$ cat src/rtl/mcycle_arith_pkg.sv
`default_nettype none
// ============================================================================
//  Module      : mcycle_arith_pkg
//  Description : Shared definitions for the multi-cycle arithmetic unit:
//                opcode encodings, FSM state encoding, the add/sub execute
//                latency and a small constant-evaluation helper.
//  Revision    : 1.0 - initial release
// ============================================================================
package mcycle_arith_pkg;

    // Operation encodings carried on the opcode port
    localparam logic [1:0] c_OP_ADD = 2'b00;
    localparam logic [1:0] c_OP_SUB = 2'b01;
    localparam logic [1:0] c_OP_MUL = 2'b10;
    localparam logic [1:0] c_OP_DIV = 2'b11;

    // Execute latency of add and subtract, in cycles
    localparam int c_ADDSUB_LAT = 1;

    // Controller states
    typedef enum logic [1:0] {
        ST_IDLE = 2'd0,
        ST_LOAD = 2'd1,
        ST_EXEC = 2'd2,
        ST_OUT  = 2'd3
    } state_t;

    // Larger of two integers, used when sizing the latency counter
    function automatic int max_int(input int x, input int y);
        return (x > y) ? x : y;
    endfunction

endpackage
`default_nettype wire

$ cat src/rtl/mcycle_div_iter.sv
`default_nettype none
// ============================================================================
//  Module      : mcycle_div_iter
//  Description : Iterative unsigned restoring divider, one quotient bit per
//                cycle. A start pulse captures dividend and divisor; each
//                following cycle retires one registered step.
//                quotient/remainder present the result of the step being
//                computed in the current cycle, so the value seen in the
//                WIDTH-th cycle after start is the finished division.
//                Division by zero naturally yields quotient all-ones and
//                remainder equal to the dividend.
//  Ports       : clk, rst (async, active-high)
//                start            - load new operands
//                dividend/divisor - WIDTH-bit unsigned operands
//                quotient/remainder - WIDTH-bit step results
//  Revision    : 1.0 - initial release
// ============================================================================
module mcycle_div_iter #(
    parameter int WIDTH = 8
) (
    input  logic             clk,
    input  logic             rst,
    input  logic             start,
    input  logic [WIDTH-1:0] dividend,
    input  logic [WIDTH-1:0] divisor,
    output logic [WIDTH-1:0] quotient,
    output logic [WIDTH-1:0] remainder
);

    localparam int c_CNT_W = $clog2(WIDTH + 1);

    logic [WIDTH-1:0]   r_rem;
    logic [WIDTH-1:0]   r_quo;   // unconsumed dividend bits in the top, quotient bits enter at the bottom
    logic [WIDTH-1:0]   r_dvs;
    logic [c_CNT_W-1:0] r_cnt;

    logic [WIDTH:0]     w_shift;
    logic [WIDTH:0]     w_trial;
    logic [WIDTH-1:0]   w_rem_next;
    logic [WIDTH-1:0]   w_quo_next;

    // One restoring step. Because the running remainder is always below the
    // divisor, bit WIDTH of the trial difference is set exactly when the
    // subtraction underflows (and never set for a zero divisor).
    always_comb begin
        w_shift = {r_rem, r_quo[WIDTH-1]};
        w_trial = w_shift - {1'b0, r_dvs};
        if (w_trial[WIDTH]) begin
            w_rem_next = w_shift[WIDTH-1:0];
            w_quo_next = {r_quo[WIDTH-2:0], 1'b0};
        end else begin
            w_rem_next = w_trial[WIDTH-1:0];
            w_quo_next = {r_quo[WIDTH-2:0], 1'b1};
        end
    end

    always_ff @(posedge clk or posedge rst) begin
        if (rst) begin
            r_rem <= '0;
            r_quo <= '0;
            r_dvs <= '0;
            r_cnt <= '0;
        end else if (start) begin
            r_rem <= '0;
            r_quo <= dividend;
            r_dvs <= divisor;
            r_cnt <= c_CNT_W'(WIDTH);
        end else if (r_cnt != '0) begin
            r_rem <= w_rem_next;
            r_quo <= w_quo_next;
            r_cnt <= r_cnt - c_CNT_W'(1);
        end
    end

    assign quotient  = w_quo_next;
    assign remainder = w_rem_next;

endmodule
`default_nettype wire

$ cat src/rtl/mcycle_arith_unit.sv
`default_nettype none
// ============================================================================
//  Module      : mcycle_arith_unit
//  Description : Multi-cycle unsigned add/sub/mul/div unit with a
//                IDLE -> LOAD -> EXEC -> OUT controller. Operands are
//                captured during LOAD; EXEC lasts 1 cycle for add/sub,
//                MUL_LAT cycles for mul and WIDTH cycles for div; result and
//                err are registered on entry to OUT and held afterwards.
//  Config      : MCYCLE_ARITH_DIV_EN - when defined the restoring divider is
//                built; otherwise opcode 11 completes in one EXEC cycle with
//                result 0 and err 1.
//  Ports       : clk, rst (async, active-high)
//                go      - start request, honoured only in IDLE
//                opcode  - 00 add, 01 sub, 10 mul, 11 div
//                a, b    - WIDTH-bit unsigned operands
//                result  - 2*WIDTH-bit registered result
//                done    - high for the single OUT cycle
//                busy    - high whenever not IDLE
//                err     - divide error of the last operation
//  Revision    : 1.0 - initial release
// ============================================================================
module mcycle_arith_unit
    import mcycle_arith_pkg::*;
#(
    parameter int WIDTH   = 8,
    parameter int MUL_LAT = 3
) (
    input  logic               clk,
    input  logic               rst,
    input  logic               go,
    input  logic [1:0]         opcode,
    input  logic [WIDTH-1:0]   a,
    input  logic [WIDTH-1:0]   b,
    output logic [2*WIDTH-1:0] result,
    output logic               done,
    output logic               busy,
    output logic               err
);

    // Counter holds (EXEC length - 1), so it only needs to reach max-1
    localparam int c_MAX_LAT = max_int(MUL_LAT, WIDTH);
    localparam int c_CNT_W   = (c_MAX_LAT > 1) ? $clog2(c_MAX_LAT) : 1;

    state_t             r_state;
    state_t             w_state_next;
    logic [c_CNT_W-1:0] r_cnt;
    logic [c_CNT_W-1:0] w_lat_m1;
    logic [1:0]         r_op;
    logic [WIDTH-1:0]   r_a;
    logic [WIDTH-1:0]   r_b;
    logic [2*WIDTH-1:0] r_result;
    logic [2*WIDTH-1:0] w_result_next;
    logic               r_err;
    logic               w_err_next;
    logic               w_exec_last;
    logic [WIDTH:0]     w_sum;
    logic [WIDTH:0]     w_diff;
    logic [2*WIDTH-1:0] w_prod;

    assign w_exec_last = (r_state == ST_EXEC) && (r_cnt == '0);

    // ------------------------------------------------------------------
    // Controller
    // ------------------------------------------------------------------
    always_ff @(posedge clk or posedge rst) begin
        if (rst) begin
            r_state <= ST_IDLE;
        end else begin
            r_state <= w_state_next;
        end
    end

    always_comb begin
        w_state_next = r_state;
        case (r_state)
            ST_IDLE: if (go) w_state_next = ST_LOAD;
            ST_LOAD: w_state_next = ST_EXEC;
            ST_EXEC: if (r_cnt == '0) w_state_next = ST_OUT;
            ST_OUT:  w_state_next = ST_IDLE;
            default: w_state_next = ST_IDLE;
        endcase
    end

    // EXEC length minus one for the operation being loaded. The opcode port
    // is used directly because it is captured on the same edge.
    always_comb begin
        w_lat_m1 = c_CNT_W'(c_ADDSUB_LAT - 1);
        case (opcode)
            c_OP_MUL: w_lat_m1 = c_CNT_W'(MUL_LAT - 1);
`ifdef MCYCLE_ARITH_DIV_EN
            c_OP_DIV: w_lat_m1 = c_CNT_W'(WIDTH - 1);
`endif
            default:  w_lat_m1 = c_CNT_W'(c_ADDSUB_LAT - 1);
        endcase
    end

    // ------------------------------------------------------------------
    // Operand capture and latency counter
    // ------------------------------------------------------------------
    always_ff @(posedge clk or posedge rst) begin
        if (rst) begin
            r_op  <= '0;
            r_a   <= '0;
            r_b   <= '0;
            r_cnt <= '0;
        end else if (r_state == ST_LOAD) begin
            r_op  <= opcode;
            r_a   <= a;
            r_b   <= b;
            r_cnt <= w_lat_m1;
        end else if ((r_state == ST_EXEC) && (r_cnt != '0)) begin
            r_cnt <= r_cnt - c_CNT_W'(1);
        end
    end

    // ------------------------------------------------------------------
    // Divider
    // ------------------------------------------------------------------
`ifdef MCYCLE_ARITH_DIV_EN
    logic             w_div_start;
    logic [WIDTH-1:0] w_div_quo;
    logic [WIDTH-1:0] w_div_rem;

    // Started from LOAD with the port values so that its WIDTH steps line up
    // exactly with the WIDTH EXEC cycles.
    assign w_div_start = (r_state == ST_LOAD);

    mcycle_div_iter #(
        .WIDTH     (WIDTH)
    ) u_div (
        .clk       (clk),
        .rst       (rst),
        .start     (w_div_start),
        .dividend  (a),
        .divisor   (b),
        .quotient  (w_div_quo),
        .remainder (w_div_rem)
    );
`endif

    // ------------------------------------------------------------------
    // Result selection
    // ------------------------------------------------------------------
    always_comb begin
        w_sum         = {1'b0, r_a} + {1'b0, r_b};
        // Bit WIDTH of the widened difference is the borrow (a < b)
        w_diff        = {1'b0, r_a} - {1'b0, r_b};
        w_prod        = {{WIDTH{1'b0}}, r_a} * {{WIDTH{1'b0}}, r_b};
        w_result_next = '0;
        w_err_next    = 1'b0;
        case (r_op)
            c_OP_ADD: w_result_next = {{(WIDTH-1){1'b0}}, w_sum};
            c_OP_SUB: w_result_next = {{(WIDTH-1){1'b0}}, w_diff};
            c_OP_MUL: w_result_next = w_prod;
            default: begin
`ifdef MCYCLE_ARITH_DIV_EN
                w_result_next = {w_div_rem, w_div_quo};
                w_err_next    = (r_b == '0);
`else
                w_result_next = '0;
                w_err_next    = 1'b1;
`endif
            end
        endcase
    end

    always_ff @(posedge clk or posedge rst) begin
        if (rst) begin
            r_result <= '0;
            r_err    <= 1'b0;
        end else if (w_exec_last) begin
            r_result <= w_result_next;
            r_err    <= w_err_next;
        end
    end

    assign result = r_result;
    assign err    = r_err;
    assign done   = (r_state == ST_OUT);
    assign busy   = (r_state != ST_IDLE);

endmodule
`default_nettype wire
$ cat config.mk
export PLATFORM = ihp-sg13g2
export DESIGN_NAME = mcycle_arith_unit
export DESIGN_NICKNAME = d
export VERILOG_FILES = /design/src/rtl/mcycle_arith_pkg.sv /design/src/rtl/mcycle_div_iter.sv /design/src/rtl/mcycle_arith_unit.sv
export SDC_FILE = /design/constraint.sdc
export NUM_CORES = 1
export LEC_CHECK = 0
export BUFFER_PORTS_ARGS = -buffer_cell sg13g2_buf_2
export CAP_MARGIN = 10
export CORE_MARGIN = 20
export CORE_UTILIZATION = 60
export DETAILED_ROUTE_END_ITERATION = 8
export GPL_TIMING_DRIVEN = 0
export HOLD_SLACK_MARGIN = 0.1
export PLACE_DENSITY = 0.87
export SLEW_MARGIN = 20
export SYNTH_ARGS = -nofsm -noshare
export SYNTH_HDL_FRONTEND = slang
export SYNTH_SLANG_ARGS = --single-unit
export TNS_END_PERCENT = 30
$ cat constraint.sdc
create_clock -name clk -period 2.65 [get_ports clk]
set_input_delay 0.265 -clock clk [delete_from_list [all_inputs] [get_ports clk]]
set_output_delay 0.265 -clock clk [all_outputs]
set_load 0.01 [all_outputs]
# Yosys cells after proc, flatten, opt, wreduce, memory -nomap -nowiden
# Index checks and enable logic that the tools add are counted.
# op_classes
addsub	3
multipliers	1
n_eq_ne	8
mux	8
reduce_logical	10
# ops
cell	n
$pmux 16 s3	1
$mul 8x8->16	1
$add 8x8->9	1
$sub 8x8->9	1
$eq 2x2->1 const B	4
$pmux 2 s4	1
$mux 2	3
$mux 3	2
$eq 2x1->1 const B	2
$logic_not 2->1	2
$reduce_bool 2->1	2
$logic_not 3->1	1
$reduce_bool 3->1	1
$reduce_or 3->1	1
$sub 3x1->3 const B	1
$logic_and 1x1->1	2
$ne 2x1->1 const B	1
$ne 2x2->1 const B	1
$reduce_and 2->1	1
$mux 1	1
# totals
regBits	40
in_bits	21
output_inout_bits	19
wordCells	37

# Longest topological paths before layout
# Gate-level depths: netlist of the first run.
# logic_depth
depth_word	4
mapped_depth	17
ltp_nobuf	14

# Worst setup path after synthesis of the first run
# No wires, ideal clock.
# synth_path
path_type	flip-flop to flip-flop
startpoint	reg r_b[2]
endpoint	reg r_result[13] (netlist: result[13])
setup_time_ns	0.120
arrival_ns	2.254
required_time_ns	2.530
slack_ns	0.276
path_stages_with_launch	16
path_buffers	2
synth_period_minus_slack_ns	2.374
cell_sequence	dfrbpq_1 -> buf_16 -> buf_16 -> a22oi_1 -> o21ai_1 -> xor2_1 -> xor2_1 -> xnor2_1 -> xnor2_1 -> nor2_1 -> or4_1 -> a221oi_1 -> a21o_1 -> a22oi_1 -> a21o_1 -> nand3_1
# synth_between
elab_chain_cells	2
# synth_lines
element	line_no	text
start: declaration	mcycle_arith_unit.sv:50	logic [WIDTH-1:0] r_b;
start signal: assignment	mcycle_arith_unit.sv:104	r_b <= '0;
start signal: assignment	mcycle_arith_unit.sv:109	r_b <= b;
$mul 8x8->16	mcycle_arith_unit.sv:148	w_prod = {{WIDTH{1'b0}}, r_a} * {{WIDTH{1'b0}}, r_b};
$pmux 16 s3	mcycle_arith_unit.sv:151	case (r_op)
end signal: assignment	mcycle_arith_unit.sv:172	r_result <= w_result_next;
end: declaration	mcycle_arith_unit.sv:51	logic [2*WIDTH-1:0] r_result;
# Every way passes these cells.
# A chain may end at the register's enable or synchronous reset.

# Worst setup path in the final report of the first run
# Same ends and word-level chain as after synthesis.

==> reports/metrics.cfg, run 1 <==
[cells_and_area]
fin_area_um2 = 11100
nets = 913
finalCoreUtilization_pct = 74.1
layout-drive-gt1-share_pct = 17.4
antenna_cells = 0
area_delta_synth_final_pct = 19.6

[clocking]
clockBufferDepth = 2
cts_buffers = 9
htree_levels = 3
clk_pin_slew_ns = 0.04
clk_latency_ns = 0.23
cts.sinks = 40
cts_tree = done
cts_root_buf = buf_4

[route]
dr_wl_metal4_mm = 2.22
viasPerCell = 6.52
first_pass_iters = 5
drt-metal2-wl_mm = 11.0
drc = 0
wl_metal3_mm = 8.54
routed_wirelength_mm = 21.7
antenna_left = 0
num_vias = 5807
drt_iter0_markers = 455
wire_per_inst_um = 24.4

[floorplanning]
ios = 40
coreArea_um2 = 15000
die_height_um = 164
rows = 32
dieArea_um2 = 27000
taps = 0
die_w_um = 164
start_util_pct = 62.0

[synthesis]
ys_top_cells_by_count = nand2_1, xnor2_1, nor2_1
ys_seq_elements = 40
yosysMostFrequentCell = nand2_1
synthCells = 718
yosys.area.top_type_share_pct = 21.1
synth_area_leaders = dfrbpq_1, xnor2_1, mux2_1
synth_flop_cell = dfrbpq_1
synth.avg_cell_area_um2 = 12.9
synthDistinctLibCells = 34
synth_area_um2 = 9290
syn-num-nets = 739
yosys.area.top_type = dfrbpq_1
seq_area_frac_synth_pct = 21.1
ys_warn_count = 1

[worst_setup_path]
r2r-start = r_b[2]$_DFFE_PP0P_
crit_path_end_kind = flip-flop
critPathMaxStageDelay_ns = 0.25
cp.required_ns = 2.75
cp-start-kind = flip-flop
crit_type = reg -> reg
r2r_end = result[13]$_DFFE_PP0P_
critPathLaunch = r_b[2]$_DFFE_PP0P_
reg2reg_slack_ns = 0.008
crit_fanout = 5
path_cells = buf_16 -> buf_16 -> buf_16 -> buf_16 -> nand4_1 -> o21ai_1 -> xor2_1 -> xor2_1 -> xnor2_1 -> buf_2 -> xnor2_1 -> buf_2 -> a22oi_1 -> or4_1 -> a221oi_1 -> buf_2 -> a21o_1 -> a22oi_1 -> a21o_1 -> nand3_1
crit_top_cell = buf_16
reg2reg_depth = 20
cp.arrival_ns = 2.75
slowest_stage = or4_1

[sta]
setup_viol = 0
worst_hold_slack_ns = 0.215
fmax_mhz = 378
skew_ns = 0.00850
slew_headroom_pct = 75.3
rsz0062_at_grt = yes
worst_slack_ns = 0.00780
hold_viol_final = 0
post-route-period-util_pct = 99.7
drv_fanout = 0
finalMaxSlewViolations = 0
period_minus_slack_ns = 2.64
worstMarginPinSlew_ns = 0.620

[min_path]
worstHoldStart = go
worstHoldEndpoint = r_state[0]$_DFFE_PP0P_
hold_path_depth = 3
hold_class = in -> reg

[placed_design]
pre_cts_slack_ns = -0.649
dp_hpwl_mm = 15.7
place.port_buffers = 39
gp_congestion = 0.533
placed_area_um2 = 9950

[global_route]
grt_overflow = 0
grt_antenna_before_repair = 0
grt_pass1_wl_mm = 32.0
grtUsageTotal_pct = 10.0
grt_pass1_vias = 5176
grt_max_degree = 9

[job]
cap_violations = 0

[outcome]
status = finished, final reports clean

-- worst max-delay path: cells and delay by family, from the launching register on --
family | cells | cell delay (ns)
AO/OA/AOI/OAI | 6 | 0.69
XOR/XNOR | 4 | 0.55
buffers and inverters | 7 | 0.64
flip-flops | 1 | 0.21
AND/OR/NAND/NOR | 3 | 0.42
-- worst max path at each step --
stage	to	cells past startpoint
after floorplan	result[13]$_DFFE_PP0P_	15
after global placement	result[13]$_DFFE_PP0P_	16
after detailed placement	result[13]$_DFFE_PP0P_	17
after CTS	result[13]$_DFFE_PP0P_	19
after global routing	result[13]$_DFFE_PP0P_	20
final	result[13]$_DFFE_PP0P_	20
-- placed cells by master, fill, tap and decap left out --
master / synthesis / layout
and4_1: 2 / 2
buf_16: 4 / 10
buf_1: 28 / 117
dfrbpq_1: 40 / 34
inv_2: 2 / 2
nor3_2: 0 / 2
or4_1: 2 / 2
a221oi_1: 12 / 12
nand3b_1: 3 / 3
nor2_2: 0 / 3
and3_1: 3 / 3
o21ai_1: 62 / 62
buf_2: 7 / 68
and2_1: 23 / 23
xor2_1: 30 / 30
a21oi_2: 6 / 9
nor3_1: 16 / 14
nand2b_1: 14 / 13
nor2b_2: 1 / 1
nand2_1: 90 / 82
nor4_1: 1 / 1
nand4_1: 15 / 15
a22oi_1: 24 / 24
mux2_1: 36 / 36
nor2b_1: 12 / 12
or3_1: 6 / 6
a21oi_1: 40 / 37
dfrbpq_2: 0 / 6
nor2_1: 64 / 61
buf_8: 11 / 14
a21o_1: 12 / 12
nand3_1: 22 / 22
buf_4: 7 / 20
xnor2_1: 81 / 81
nand2_2: 11 / 19
nand2b_2: 0 / 1
inv_1: 18 / 18
or2_1: 13 / 13
-- flip-flops by register name (all words and copies together), names as in the netlist --
signal   count
err          1
r_a          8
r_b          8
r_cnt        3
r_op         2
r_state      2
result      16
-- cell type report --
class                      count  area, um^2
multi-input combinational    601        6480
timing repair buffer         166        1650
clock buffer                   9         131
sequential                    40        1970
buffer                        54         764
fill                         671        3870
inverter                      20         112
-- per-stage QoR --
step,TNS [ns],std cells
after floorplan,0,718
after global placement,-0.152,757
after detailed placement,-3.61,799
after CTS,-0.00750,856
after global routing,-0.873,890
final,0,890
-- logic make-up after synthesis --
group	after synthesis	share of synthesized area [%]
flops	40	21.1
buf+inv	77	9.92
simple gates	298	27.4
xor+xnor	111	17.3
compound gates	156	17.2
mux	36	7.03
-- layer usage --
layer,share of wire [%],track usage [%]
Metal5,0.092,0
Metal4,10,0.596
Metal3,39,14.9
Metal2,50,26.1
-- what timing repair did --
item / in CTS / in global routing
resized for setup: 15 / 64
hold buffers: 0 / 0
setup buffers: 48 / 39
pin swaps: 30 / 50
setup endpoints to repair: 9 / 9
Power of run 1 is not shown: default switching activity piles up to over one toggle a cycle in this logic, so the estimate is an artifact.
==> run 2, diff against run 1 <==
Clock period 2.65 ns to 3 ns, I/O delays scaled along.
==> run 2 against run 1 <==
Clock skew is 0.0011 ns lower. Critical path depth is 4 higher. Global-route usage is 0.25 points lower. Critical path type unchanged. Largest cell class unchanged. Highest routed layer unchanged.
==> reports/metrics.cfg, run 2 (synthesis gave the netlist of run 1 again) <==
[route]
drc = 0
num_vias = 5344
wire_per_inst_um = 23.4
dr_wl_metal4_mm = 1.46
viasPerCell = 6.41
drt_iter0_markers = 309
drt-metal2-wl_mm = 9.86
first_pass_iters = 4
antenna_left = 0
wl_metal3_mm = 8.13
routed_wirelength_mm = 19.5

[sta]
period_minus_slack_ns = 2.82
fmax_mhz = 355
hold_viol_final = 0
rsz0062_at_grt = yes
post-route-period-util_pct = 93.9
setup_viol = 0
finalMaxSlewViolations = 0
drv_fanout = 0
skew_ns = 0.00740
slew_headroom_pct = 75.2
worstMarginPinSlew_ns = 0.622

[placed_design]
dpl.cell_count = 799
dp_hpwl_mm = 15.7
place.port_buffers = 39
gp_congestion = 0.533

[worst_setup_path]
path_cells = buf_16 -> buf_4 -> buf_16 -> buf_4 -> a22oi_1 -> o21ai_1 -> xor2_1 -> xor2_1 -> xnor2_1 -> xnor2_1 -> buf_1 -> buf_1 -> buf_1 -> buf_1 -> buf_1 -> buf_1 -> buf_1 -> buf_1 -> buf_1 -> buf_1 -> buf_1 -> xnor2_1 -> o21ai_1 -> a21o_1
critPathMaxStageDelay_ns = 0.24
crit_top_cell = buf_1
crit_fanout = 8
crit_path_end_kind = flip-flop
cp-start-kind = flip-flop
slowest_stage = dfrbpq_2
cp.arrival_ns = 2.93
crit_type = reg -> reg
cp.required_ns = 3.11

[cells_and_area]
layout-drive-gt1-share_pct = 12.9
final_cell_mix = nand2_1, buf_1, xnor2_1
antenna_cells = 0
stdcell_count = 834
largest_register_ffs = 16
area_delta_synth_final_pct = 10.9
nets = 857
final_common_cell = nand2_1

[global_route]
grt_pass1_vias = 5079
grtUsageTotal_pct = 9.80
grt_antenna_before_repair = 0
grt_overflow = 0
grt_max_degree = 9
grt_pass1_wl_mm = 31.2

[clocking]
cts.sinks = 40
clk_pin_slew_ns = 0.04
cts_root_buf = buf_4
htree_levels = 3
cts_buffers = 9
cts_tree = done
clk_latency_ns = 0.23
holdBufCountCts = 0
clockBufferDepth = 2

[floorplanning]
die_height_um = 164
taps = 0
coreArea_um2 = 15000
start_util_pct = 62.0
ios = 40
dieArea_um2 = 27000
die_w_um = 164
rows = 32

[job]
cap_violations = 0

[min_path]
hold_class = in -> reg

[outcome]
status = finished, final reports clean

==> run 2: metal layers <==
metal / share of wire (%) / track usage (%)
Metal2: 51 / 25.3
Metal4: 7.5 / 0.409
Metal3: 42 / 14.8
Metal5: 0.16 / 0
==> run 2: final cells by class <==
class / count / area (um^2)
multi-input combinational: 601 / 6410
sequential: 40 / 1960
inverter: 20 / 112
timing repair buffer: 107 / 880
buffer: 57 / 811
fill: 750 / 4680
clock buffer: 9 / 131
==> run 2: critical path, delay by kind of cell, from the launching register on <==
family | cells | cell delay, ns
buffers and inverters | 15 | 1.19
xor gates and xnor gates | 5 | 0.81
AOI/OAI and AO/OA | 4 | 0.48
DFF | 1 | 0.24
==> run 2: through the flow <==
stage | setup TNS, ns | hold WS, ns | area, um^2 | util [%] | setup WS [ns]
after detailed placement | -1.18 | 0.277 | 9950 | 66.4 | -0.299
after global routing | -0.0561 | 0.247 | 10300 | 68.8 | -0.0230
after global placement | 0 | 0.272 | 9640 | 64.4 | 0.288
final | 0 | 0.251 | 10300 | 68.8 | 0.182
after floorplan | 0 | 0.280 | 9290 | - | 0.626
after CTS | 0 | 0.242 | 10200 | 68.0 | 0.0264
==> run 2: worst paths after layout <==
check	from	endpoint	slack (ns)	depth (start not counted)
max	r_b[2]$_DFFE_PP0P_	result[7]$_DFFE_PP0P_	0.18	24
min	go	r_state[0]$_DFFE_PP0P_	0.25	3
max reg2reg	r_b[2]$_DFFE_PP0P_	result[7]$_DFFE_PP0P_	0.18	24
min reg2reg	result[12]$_DFFE_PP0P_	result[12]$_DFFE_PP0P_	0.29	2
max in group asynchronous	rst	r_op[0]$_DFFE_PP0P_	2.12	4
min in group asynchronous	rst	r_b[6]$_DFFE_PP0P_	0.55	3
==> run 2: timing repair <==
action / in CTS / in global routing
setup buffers: 13 / 13
endpoints found under the setup margin: 5 / 6
gates resized for setup: 3 / 8
pin swaps: 2 / 12
Power of run 2 is left out for the same reason.
==> run 3, diff against run 2 <==
Settings changed: CORE_UTILIZATION 60 to 30, PLACE_DENSITY 0.87 to 0.56, SETUP_SLACK_MARGIN from default to 0.02.
==> run 3 against run 2 <==
Register-to-register slack barely moved. Count of clock-buffer cells in the layout did not move. Clock skew fell by 0.0012 ns. Die area rose by 73%. Sequential cell count did not move. Global-route usage fell by 3.7 points. First-iteration DRC count fell by 24%. Non-clock buffer count rose by 8. Fmax barely moved. Sequential share of layout area fell by 0.28 points.
==> reports/metrics.cfg, run 3 (synthesis gave the netlist of run 1 again) <==
[floorplanning]
ios = 40
start_util_pct = 31.1
dieArea_um2 = 46600
die_height_um = 216
taps = 0
coreArea_um2 = 29900
die_w_um = 216
rows = 45

[cells_and_area]
largest_register_ffs = 16
final_cell_mix = buf_1, nand2_1, xnor2_1
area_delta_synth_final_pct = 12.6
layout-drive-gt1-share_pct = 13.3
fill_cells = 2040
finalCoreUtilization_pct = 35.0
antenna_cells = 0
final_common_cell = buf_1
nets = 865

[placed_design]
gp_congestion = 0.507
place.port_buffers = 39
dp_hpwl_mm = 17.1

[global_route]
grt_max_degree = 9
grt_pass1_vias = 5075
grt_antenna_before_repair = 0
grt_pass1_wl_mm = 32.6
grt_overflow = 0
grtUsageTotal_pct = 6.12

[worst_setup_path]
reg2reg_depth = 20
crit_fanout = 8
cp.arrival_ns = 2.88
crit_type = reg -> reg
cp.required_ns = 3.06
cp-start-kind = flip-flop
crit_path_end_kind = flip-flop

[route]
routed_wirelength_mm = 21.5
viasPerCell = 6.11
antenna_left = 0
highest_layer = Metal4
drt-metal2-wl_mm = 10.6
drc = 0
drt_iter0_markers = 234
wire_per_inst_um = 25.6
dr_wl_metal4_um = 761
num_vias = 5144
wl_metal3_mm = 10.1
first_pass_iters = 4

[sta]
drv_fanout = 0
post-route-period-util_pct = 93.9
worstMarginPinSlew_ns = 0.667
skew_ns = 0.00623
fmax_mhz = 355
hold_viol_final = 0
setup_viol = 0
period_minus_slack_ns = 2.82
slew_headroom_pct = 73.4
rsz0062_at_grt = no
finalMaxSlewViolations = 0

[outcome]
status = finished, final reports clean

[clocking]
clk_pin_slew_ns = 0.03
htree_levels = 3
holdBufCountCts = 0
cts_root_buf = buf_8
clk_latency_ns = 0.18
cts.sinks = 40
clockBufferDepth = 2
cts_tree = done
cts_buffers = 9

[min_path]
hold_class = reg -> reg
hold_path_depth = 2

[job]
cap_violations = 0

run 3: worst max-delay path, cell delays in order, from the launching register on:
cell	delay [ns]
dfrbpq_1	0.19
buf_8	0.08
buf_2	0.13
nand2_1	0.09
xnor2_1	0.14
mux2_1	0.17
buf_2	0.10
buf_2	0.13
nand3_1	0.17
nand2_2	0.08
a221oi_1	0.15
o21ai_1	0.08
buf_4	0.14
a22oi_1	0.08
or4_1	0.25
a221oi_1	0.17
buf_2	0.14
a21o_1	0.14
a22oi_1	0.10
a21o_1	0.12
nand3_1	0.04
run 3: layout make-up:
| class | instances | area [um^2] | area share, % |
|---|---|---|---|
| Inverter | 20 | 112 | 1.08 |
| Sequential cell | 40 | 1960 | 18.8 |
| Timing Repair Buffer | 115 | 945 | 9.04 |
| Clock buffer | 9 | 212 | 2.03 |
| Buffer | 57 | 809 | 7.74 |
| Multi-Input combinational cell | 601 | 6410 | 61.4 |
run 3: path summary, 6_finish.rpt:
path / start / to / slack (ns)
max: r_b[3]$_DFFE_PP0P_ / result[13]$_DFFE_PP0P_ / 0.18
min: result[12]$_DFFE_PP0P_ / result[12]$_DFFE_PP0P_ / 0.28
max reg2reg: r_b[3]$_DFFE_PP0P_ / result[13]$_DFFE_PP0P_ / 0.18
min reg2reg: result[12]$_DFFE_PP0P_ / result[12]$_DFFE_PP0P_ / 0.28
max in group asynchronous: rst / r_op[0]$_DFFE_PP0P_ / 1.82
min in group asynchronous: rst / r_b[4]$_DFFE_PP0P_ / 0.61
run 3: through the flow:
step	instance area (um^2)	TNS, ns	setup WS [ns]	instances	hold slack (ns)
floorplan	9290	0	0.626	718	0.280
global placement	9640	0	0.180	757	0.273
detailed placement	9950	-1.65	-0.368	800	0.277
CTS	10300	0	0.0324	823	0.271
global route	10500	0	0.0108	842	0.268
finish	10500	0	0.182	842	0.280
run 3: what timing repair did:
item	4_1_cts	5_1_grt
gates resized for setup	4	10
pin swaps	4	13
setup buffers	14	19
gates cloned	0	0
endpoints found under the setup margin	6	8
run 3: metal layers:
| layer | vias up | global-route usage [%] |
|---|---|---|
| Metal1 | 2712 | - |
| Metal4 | 0 | 0.0764 |
| Metal5 | - | 0 |
| Metal3 | 115 | 10.8 |
| Metal2 | 2317 | 13.9 |
Power of run 3 is left out for the same reason.
